**src/rtl/sensor_pkg.sv**
```systemverilog
// Shared types and default parameters for the sensor conditioning block.
package sensor_pkg;

  typedef enum logic [1:0] {
    StIdle,
    StRiseChk,
    StActive,
    StFallChk
  } ch_state_e;

  localparam int unsigned DefNumCh          = 4;
  localparam int unsigned DefSyncStages     = 2;
  localparam int unsigned DefDebounceCycles = 8;
  localparam int unsigned DefStuckCycles    = 1024;

endpackage

```
**src/rtl/sensor_channel.sv**
```systemverilog
// One sensor lane: synchroniser, debounce FSM, sticky request and stuck-high detector.
module sensor_channel
  import sensor_pkg::*;
#(
  parameter int unsigned SYNC_STAGES     = DefSyncStages,
  parameter int unsigned DEBOUNCE_CYCLES = DefDebounceCycles,
  parameter int unsigned STUCK_CYCLES    = DefStuckCycles
) (
  input  logic clk,
  input  logic reset_n,
  input  logic sensor_raw,
  input  logic req_ack,
  output logic detected,
  output logic detect_pulse,
  output logic req_pending,
  output logic stuck_fault
);

  localparam int unsigned DebW   = $clog2(DEBOUNCE_CYCLES + 1);
  localparam int unsigned StuckW = $clog2(STUCK_CYCLES + 1);
  localparam logic [DebW-1:0]   DebLast  = DebW'(DEBOUNCE_CYCLES - 1);
  localparam logic [StuckW-1:0] StuckMax = StuckW'(STUCK_CYCLES);

  logic [SYNC_STAGES-1:0] sync_q;
  logic                   synced;
  ch_state_e              state_q, state_d;
  logic [DebW-1:0]        cnt_q, cnt_d;
  logic                   deb_done;
  logic                   detected_d;
  logic [StuckW-1:0]      stuck_cnt_q, stuck_cnt_d;

  assign synced   = sync_q[SYNC_STAGES-1];
  // cnt_q holds samples already counted, so this sample completes the run
  assign deb_done = (cnt_q == DebLast);

  // cnt_q is zero whenever the FSM is not counting, so IDLE behaves as RISE_CHK
  always_comb begin
    state_d = state_q;
    cnt_d   = '0;
    unique case (state_q)
      StIdle, StRiseChk: begin
        if (synced) begin
          state_d = deb_done ? StActive : StRiseChk;
          cnt_d   = deb_done ? '0 : cnt_q + DebW'(1);
        end else begin
          state_d = StIdle;
        end
      end
      StActive, StFallChk: begin
        if (!synced) begin
          state_d = deb_done ? StIdle : StFallChk;
          cnt_d   = deb_done ? '0 : cnt_q + DebW'(1);
        end else begin
          state_d = StActive;
        end
      end
      default: state_d = StIdle;
    endcase
  end

  assign detected_d = (state_d == StActive) || (state_d == StFallChk);

  always_comb begin
    stuck_cnt_d = '0;
    if (detected) begin
      stuck_cnt_d = (stuck_cnt_q == StuckMax) ? stuck_cnt_q : stuck_cnt_q + StuckW'(1);
    end
  end

  always_ff @(posedge clk or negedge reset_n) begin
    if (!reset_n) begin
      sync_q       <= '0;
      state_q      <= StIdle;
      cnt_q        <= '0;
      detected     <= 1'b0;
      detect_pulse <= 1'b0;
      req_pending  <= 1'b0;
      stuck_cnt_q  <= '0;
    end else begin
      sync_q       <= {sync_q[SYNC_STAGES-2:0], sensor_raw};
      state_q      <= state_d;
      cnt_q        <= cnt_d;
      detected     <= detected_d;
      detect_pulse <= detected_d & ~detected;
      // A new pulse overrides a simultaneous acknowledge
      req_pending  <= detect_pulse | (req_pending & ~req_ack);
      stuck_cnt_q  <= stuck_cnt_d;
    end
  end

  assign stuck_fault = (stuck_cnt_q == StuckMax);

endmodule

```
**src/rtl/sensor_conditioner.sv**
```systemverilog
// Replicates one independent sensor_channel per lane.
module sensor_conditioner
  import sensor_pkg::*;
#(
  parameter int unsigned NUM_CH          = DefNumCh,
  parameter int unsigned SYNC_STAGES     = DefSyncStages,
  parameter int unsigned DEBOUNCE_CYCLES = DefDebounceCycles,
  parameter int unsigned STUCK_CYCLES    = DefStuckCycles
) (
  input  logic              clk,
  input  logic              reset_n,
  input  logic [NUM_CH-1:0] sensor_raw,
  input  logic [NUM_CH-1:0] req_ack,
  output logic [NUM_CH-1:0] detected,
  output logic [NUM_CH-1:0] detect_pulse,
  output logic [NUM_CH-1:0] req_pending,
  output logic [NUM_CH-1:0] stuck_fault
);

  for (genvar g = 0; g < NUM_CH; g++) begin : g_ch
    sensor_channel #(
      .SYNC_STAGES    (SYNC_STAGES),
      .DEBOUNCE_CYCLES(DEBOUNCE_CYCLES),
      .STUCK_CYCLES   (STUCK_CYCLES)
    ) u_channel (
      .clk         (clk),
      .reset_n     (reset_n),
      .sensor_raw  (sensor_raw[g]),
      .req_ack     (req_ack[g]),
      .detected    (detected[g]),
      .detect_pulse(detect_pulse[g]),
      .req_pending (req_pending[g]),
      .stuck_fault (stuck_fault[g])
    );
  end

endmodule

```
**config.mk**
```make
export PLATFORM = ihp-sg13g2
export DESIGN_NAME = sensor_conditioner
export DESIGN_NICKNAME = d
export VERILOG_FILES = /design/src/rtl/sensor_pkg.sv /design/src/rtl/sensor_channel.sv /design/src/rtl/sensor_conditioner.sv
export SDC_FILE = /design/constraint.sdc
export NUM_CORES = 1
export LEC_CHECK = 0
export ABC_CLOCK_PERIOD_IN_PS = 1500
export BUFFER_PORTS_ARGS = -buffer_cell sg13g2_buf_2
export CAP_MARGIN = 20
export CELL_PAD_IN_SITES_DETAIL_PLACEMENT = 0
export CELL_PAD_IN_SITES_GLOBAL_PLACEMENT = 1
export CORE_AREA = 18 18 130 133
export DETAILED_ROUTE_END_ITERATION = 8
export DIE_AREA = 0 0 148 151
export PLACE_DENSITY_LB_ADDON = 0.1
export SLEW_MARGIN = 20
export SYNTH_ARGS = -nofsm -noshare
export SYNTH_HDL_FRONTEND = slang
export SYNTH_SLANG_ARGS = --single-unit
```
**constraint.sdc**
```tcl
create_clock -name clk -period 1.5 [get_ports clk]
set_clock_uncertainty 0.05 [all_clocks]
set_input_delay 0.075 -clock clk [delete_from_list [all_inputs] [get_ports clk]]
set_output_delay 0.075 -clock clk [all_outputs]
set_load 0.05 [all_outputs]
```
==> impl_metrics.toml, run 1 <==
[outcome]
status = "finished, violations left"
violations = "max-fanout violations"

[critical_path]
crit_fanout = 4
cp_num_cells = 3
path_cells = "nor4_1 > and4_1 > buf_2"
path_buf_inv = 1
worstReg2RegStart = "g_ch[2].u_channel.stuck_cnt_q[0]"
critPathArrivalTime_ns = 1.06
reg2reg_to = "g_ch[2].u_channel.stuck_cnt_q[10]"
setup.worst_path.class = "reg -> out"
cp_top_family = "simple AND/OR/NAND/NOR gates"
endpoint_kind = "output pin"
start_kind = "flop"
r2r_setup_slack_ns = 0.45
rr_worst_depth = 4
crit_path_end = "stuck_fault[3]"
critPathSlowestCell = "dfrbpq_1"
critical_path.startpoint = "g_ch[3].u_channel.stuck_cnt_q[5]"
cp_slowest_stage_delay_ns = 0.21
crit_required_ns = 1.37

[global_route]
grt_max_degree = 17
antenna_found_initial = 0
grt_usage_pct = 5.36
grt_pass1_vias = 2374
overflow = 0
grt_pass1_wl_um = 13500

[final_layout]
instances_no_fill = 369
syn2layout_area_growth_pct = 11.8
diodes = 0
num-nets-final = 381
drive_above_1_share_pct = 11.7

[clock_network]
cts_made_buffers = 17
cts_tree = "done"
clock_latency_ns = 0.33
path_clk_slew_ns = 0.03
cts_sinks = 80
clockBufferDepth = 2
cts_setup_buffers = 0
cts_resized = 0
cts_root_buf = "buf_4"
htreeDepth = 4

[yosys]
synthMuxAreaShare_pct = 0.862
synth_cell_types = 21
synth_area_leader_cell = "dfrbpq_1"
syn_avg_cell_area_um2 = 19.7
ys_seq_elements = 80
synthCells = 321
synth_comb_area_leader = "simple AND/OR/NAND/NOR gates"
ys_warn_count = 1
synthSimpleGateAreaFrac_pct = 20.9
synth_area_leaders = "dfrbpq_1, xnor2_1, nor2_1"
synth_nets = 331
synth_compound_area_share_pct = 1.09
yosysSeqAreaShare_pct = 62.1
synth_top_area_share_pct = 62.1
netlist_area_um2 = 6310
synthXorXnorAreaFrac_pct = 11.7

[job]
maxCapViolCount = 0

[routing]
vias = 2155
post-route-drc-count = 0
drt_iter0_markers = 110
wl_per_cell_um = 21.1
drt-vias-per-instance = 5.84
wirelength_um = 7800
ant_nets = 0
dr.pass1.iters = 4

[floorplanning]
io_pins = 26
taps = 0
core_area_um2 = 12600
die_h_um = 151
fp.dieW_um = 148
rows = 30
start_util_pct = 50.0
die-area_um2 = 22300

[power_and_ir_drop]
p_int_mw = 4.20
p_clk_share_pct = 25.5
p_per_area_nw_per_um2 = 734
p_leak_nw = 385
ir_worst_vdd_v = 0.00861
pwr-share-comb_pct = 9.6
p_seq_share_pct = 64.9
netSwitchingFraction_pct = 18.8
power.switching_uw = 973

[sta]
fin_crit_sh_pct = 78.8
post-route-min-period_ns = 1.18
setup_viol = 0
tns_ns = 0
worst_slew_pin_slew_ns = 0.228
hold_viol_final = 0
drv_fanout = 1
setup_slack_ns = 0.319
rsz0062_at_grt = "no"
maxSlewViolCount = 0
fmax_mhz = 846
slew_headroom_pct = 90.9

[placement]
gp_congestion = 0.482
io_buffers = 25
post-place-ws_ns = 0.464
dp_hpwl_um = 5540
dp_cells = 343

[hold_path]
min_path_type = "reg -> reg"
min_path_cells = 0
## stage by stage
stage               power, mW  area [um2]  util (%)  hold slack (ns)
floorplan                3.72        6310         -           0.0572
CTS                      5.23        7050      55.9            0.144
detailed placement       3.89        6520      51.6            0.116
global placement         3.88        6520      51.6            0.116
global route             5.39        7050      55.9            0.140
finish                   5.18        7050      55.9            0.142
## synth_stat cells
library cell  instances
buf_2                 1
nand2b_1              2
nand4_1               9
inv_1                12
nor3_1               10
a21o_1                4
and3_1                3
nand2_1              23
xnor2_1              30
nor2b_1               2
buf_1                19
and2_1               22
mux2_1                3
nor3_2                1
nor4_1                8
and4_1                8
dfrbpq_1             80
o21ai_1               2
nand3_1              14
nor2_1               47
xor2_1               21
## sequential cells by signal, indices dropped and copies added (netlist names)
name                         flops
g_ch.u_channel.cnt_q            16
g_ch.u_channel.req_pending       4
g_ch.u_channel.sync_q            8
g_ch.u_channel.stuck_cnt_q      44
g_ch.u_channel.detected          4
g_ch.u_channel.detect_pulse      4
## worst min-delay path by stage
stage,endpoint,start
after detailed placement,g_ch[0].u_channel.sync_q[0],sensor_raw[0]
after global routing,g_ch[0].u_channel.sync_q[0],sensor_raw[0]
after global placement,g_ch[0].u_channel.sync_q[0],sensor_raw[0]
after floorplan,g_ch[0].u_channel.sync_q[0],sensor_raw[0]
after CTS,g_ch[3].u_channel.sync_q[0],sensor_raw[3]
final,g_ch[0].u_channel.sync_q[1],g_ch[0].u_channel.sync_q[0]
## layer usage
metal	up-vias	routed length (um)	GRT usage [%]
Metal2	945	4130	13.4
Metal5	-	0	0
Metal4	0	8	0
Metal1	1208	-	-
Metal3	2	3660	8.64
## cells by family after synthesis
family | after synthesis
buffers and inverters | 32
AO/OA/AOI/OAI | 6
multiplexers | 3
XOR/XNOR | 51
flip-flops | 80
AND/OR/NAND/NOR | 149
## placed cells by master (no fill, tap or decap)
master         instances
dfrbpq_1              80
nor2_1                47
xnor2_1               30
buf_2                 25
nand2_1               23
and2_1                22
xor2_1                21
buf_1                 17
buf_8                 16
nand3_1               14
inv_1                 12
nor3_1                10
nand4_1                9
dlygate4sd3_1          9
nor4_1                 8
and4_1                 8
a21o_1                 4
mux2_1                 3
and3_1                 3
o21ai_1                2
nor2b_1                2
nand2b_1               2
nor3_2                 1
buf_4                  1
## what timing repair did
| action | in CTS | in global routing |
|---|---|---|
| setup endpoints to repair | 0 | 0 |
| endpoints found under the hold margin | 9 | 0 |
| hold buffers | 9 | 0 |
## cell type report
| class | instances | area, um2 |
|---|---|---|
| Fill cell | 674 | 5570 |
| Inverter | 12 | 65.3 |
| Sequential cell | 80 | 3920 |
| Multi-Input combinational cell | 209 | 2180 |
| Timing Repair Buffer | 51 | 497 |
| Clock buffer | 17 | 392 |
## power groups by stage
stage | Clock [mW] | Combinational (mW) | Sequential, mW
6_report | 1.32 | 0.497 | 3.36
5_1_grt | 1.44 | 0.558 | 3.39
4_1_cts | 1.35 | 0.509 | 3.36
3_5_place_dp | 0 | 0.492 | 3.39
3_3_place_gp | 0 | 0.491 | 3.39
2_1_floorplan | 0 | 0.376 | 3.35
Power figures use the tool's default switching activity.
==> run 2: changes to the inputs <==
--- a/config.mk
+++ b/config.mk
@@ -5,14 +5,14 @@
 export SDC_FILE = /design/constraint.sdc
 export NUM_CORES = 1
 export LEC_CHECK = 0
-export ABC_CLOCK_PERIOD_IN_PS = 1500
+export ABC_CLOCK_PERIOD_IN_PS = 1180
 export BUFFER_PORTS_ARGS = -buffer_cell sg13g2_buf_2
 export CAP_MARGIN = 20
 export CELL_PAD_IN_SITES_DETAIL_PLACEMENT = 0
 export CELL_PAD_IN_SITES_GLOBAL_PLACEMENT = 1
-export CORE_AREA = 18 18 130 133
+export CORE_AREA = 18 18 134 137
 export DETAILED_ROUTE_END_ITERATION = 8
-export DIE_AREA = 0 0 148 151
+export DIE_AREA = 0 0 152 155
 export PLACE_DENSITY_LB_ADDON = 0.1
 export SLEW_MARGIN = 20
 export SYNTH_ARGS = -nofsm -noshare
==> constraint.sdc (replaced) <==
create_clock -name clk -period 1.18 [get_ports clk]
set_clock_uncertainty 0.05 [all_clocks]
set_input_delay 0.059 -clock clk [delete_from_list [all_inputs] [get_ports clk]]
set_output_delay 0.059 -clock clk [all_outputs]
set_load 0.05 [all_outputs]
==> run 2 against run 1 <==
  * The flow still finishes with violations (max-fanout violations)
  * Register-to-register slack lost 0.32 ns
  * Non-clock buffer count rose by 8
  * Sequential power increased by 27%
==> impl_metrics.toml, run 2 (synthesized netlist as in run 1, its figures left out) <==
[final_layout]
regMostFlops = "g_ch.u_channel.stuck_cnt_q"
multiInputGateArea_um2 = 2250
syn2layout_area_growth_pct = 15.2
final_cell_mix = "dfrbpq_1, nor2_1, xnor2_1, nand2_1"
final_cell_area_um2 = 7270
final_common_cell = "dfrbpq_1"
fin_util_pct = 53.6
instances_no_fill = 377
seq_area_um2 = 3940
drive_above_1_share_pct = 17.0
num-nets-final = 389
diodes = 0
largestRegisters = "g_ch.u_channel.stuck_cnt_q: 44 flops, g_ch.u_channel.cnt_q: 16 flops, g_ch.u_channel.sync_q: 8 flops"
largest_register_ff_count = 44
n_fill_cell = 722

[critical_path]
crit_fanout = 6
crit_required_ns = 1.07
critical_path.startpoint = "g_ch[0].u_channel.stuck_cnt_q[1]"
setup.worst_path.class = "reg -> out"
critPathArrivalTime_ns = 0.99
worstReg2RegStart = "g_ch[2].u_channel.stuck_cnt_q[3]"
start_kind = "flop"
endpoint_kind = "output pin"

[floorplanning]
io_pins = 26
core_area_um2 = 13600
die-area_um2 = 23600
start_util_pct = 46.6
fp.dieW_um = 152
taps = 0
die_h_um = 155
rows = 31

[sta]
rsz0062_at_grt = "yes"
hold_viol_final = 0
post-route-min-period_ns = 1.10
setup_viol = 0
setup_slack_ns = 0.0784
maxSlewViolCount = 0
worst_slew_pin_slew_ns = 0.250
fmax_mhz = 908
fin_crit_sh_pct = 93.4
drv_fanout = 1
whs_ns = 0.143
slew_headroom_pct = 90.0

[routing]
wl_per_cell_um = 20.7
ant_nets = 0
vias = 2142
drt-vias-per-instance = 5.68
wirelength_um = 7800
drt_iter0_markers = 72
dr.pass1.iters = 4
post-route-drc-count = 0

[outcome]
violations = "max-fanout violations"
status = "finished, violations left"

[clock_network]
cts_tree = "done"
htreeDepth = 4
cts_sinks = 80
cts_made_buffers = 17
clock_latency_ns = 0.33
cts_root_buf = "buf_4"
path_clk_slew_ns = 0.03
clockBufferDepth = 2

[global_route]
grt_pass1_wl_um = 13500
grt_max_degree = 17
antenna_found_initial = 0
grt_pass1_vias = 2328
overflow = 0
grt_usage_pct = 4.98

[placement]
dp_cells = 349
placed_cell_area_um2 = 6590
post-place-ws_ns = 0.108
gp_congestion = 0.487
dp_hpwl_um = 5580
io_buffers = 25

[power_and_ir_drop]
ir_worst_vdd_v = 0.0116
p_leak_nw = 437
p_per_area_nw_per_um2 = 911

[hold_path]
min_from = "sensor_raw[1]"
min_path_type = "in -> reg"

[job]
maxCapViolCount = 0
[run 2: cell types whose count changed in the layout (fill, tap and decap cells not counted), sizes merged]
cell,before,now
buf,59,67
[run 2: metrics by stage]
step / TNS [ns] / power, mW
after global routing: -0.00401 / 6.90
after global placement: 0 / 4.96
final: 0 / 6.63
after detailed placement: 0 / 4.96
after floorplan: 0 / 4.73
after CTS: -0.00593 / 6.67
[run 2: path summary, 6_finish.rpt]
kind,cells past startpoint,end,slack [ns]
worst max-delay path,3,stuck_fault[0],0.08
worst min-delay path,2,g_ch[1].u_channel.sync_q[0],0.14
worst max register to register,4,g_ch[2].u_channel.stuck_cnt_q[10],0.13
worst min register to register,0,g_ch[3].u_channel.sync_q[1],0.14
max in group asynchronous,4,g_ch[3].u_channel.cnt_q[2],0.43
min in group asynchronous,3,g_ch[2].u_channel.sync_q[1],0.32
[run 2: report_power, final]
part	total, mW	internal, mW	switching, mW
registers	4.28	4.08	0.206
clock network	1.67	1.02	0.654
logic	0.670	0.285	0.385
[run 2: area by class of cell]
type                            count  share of cell area (%)
Multi-Input combinational cell    209                    30.9
Clock buffer                       17                    5.39
Sequential cell                    80                    54.1
Inverter                           12                   0.898
Timing Repair Buffer               59                    8.63
[run 2: worst max-delay path: stages (launching register included)]
cell and delay (ns):
dfrbpq_1 0.23, nor4_2 0.15, and3_1 0.16, buf_4 0.13
[run 2: what timing repair did]
action	4_1_cts	5_1_grt
endpoints found under the hold margin	19	0
setup buffers	0	3
pin swaps	2	5
setup endpoints to repair	4	5
resized for setup	5	18
hold buffers	9	0
[run 2: layer usage]
metal | up-vias | routed length [um] | track usage, %
Metal1 | 1218 | - | -
Metal2 | 920 | 4280 | 12.5
Metal3 | 4 | 3510 | 8.00
Metal4 | 0 | 11 | 0
Metal5 | - | 0 | 0
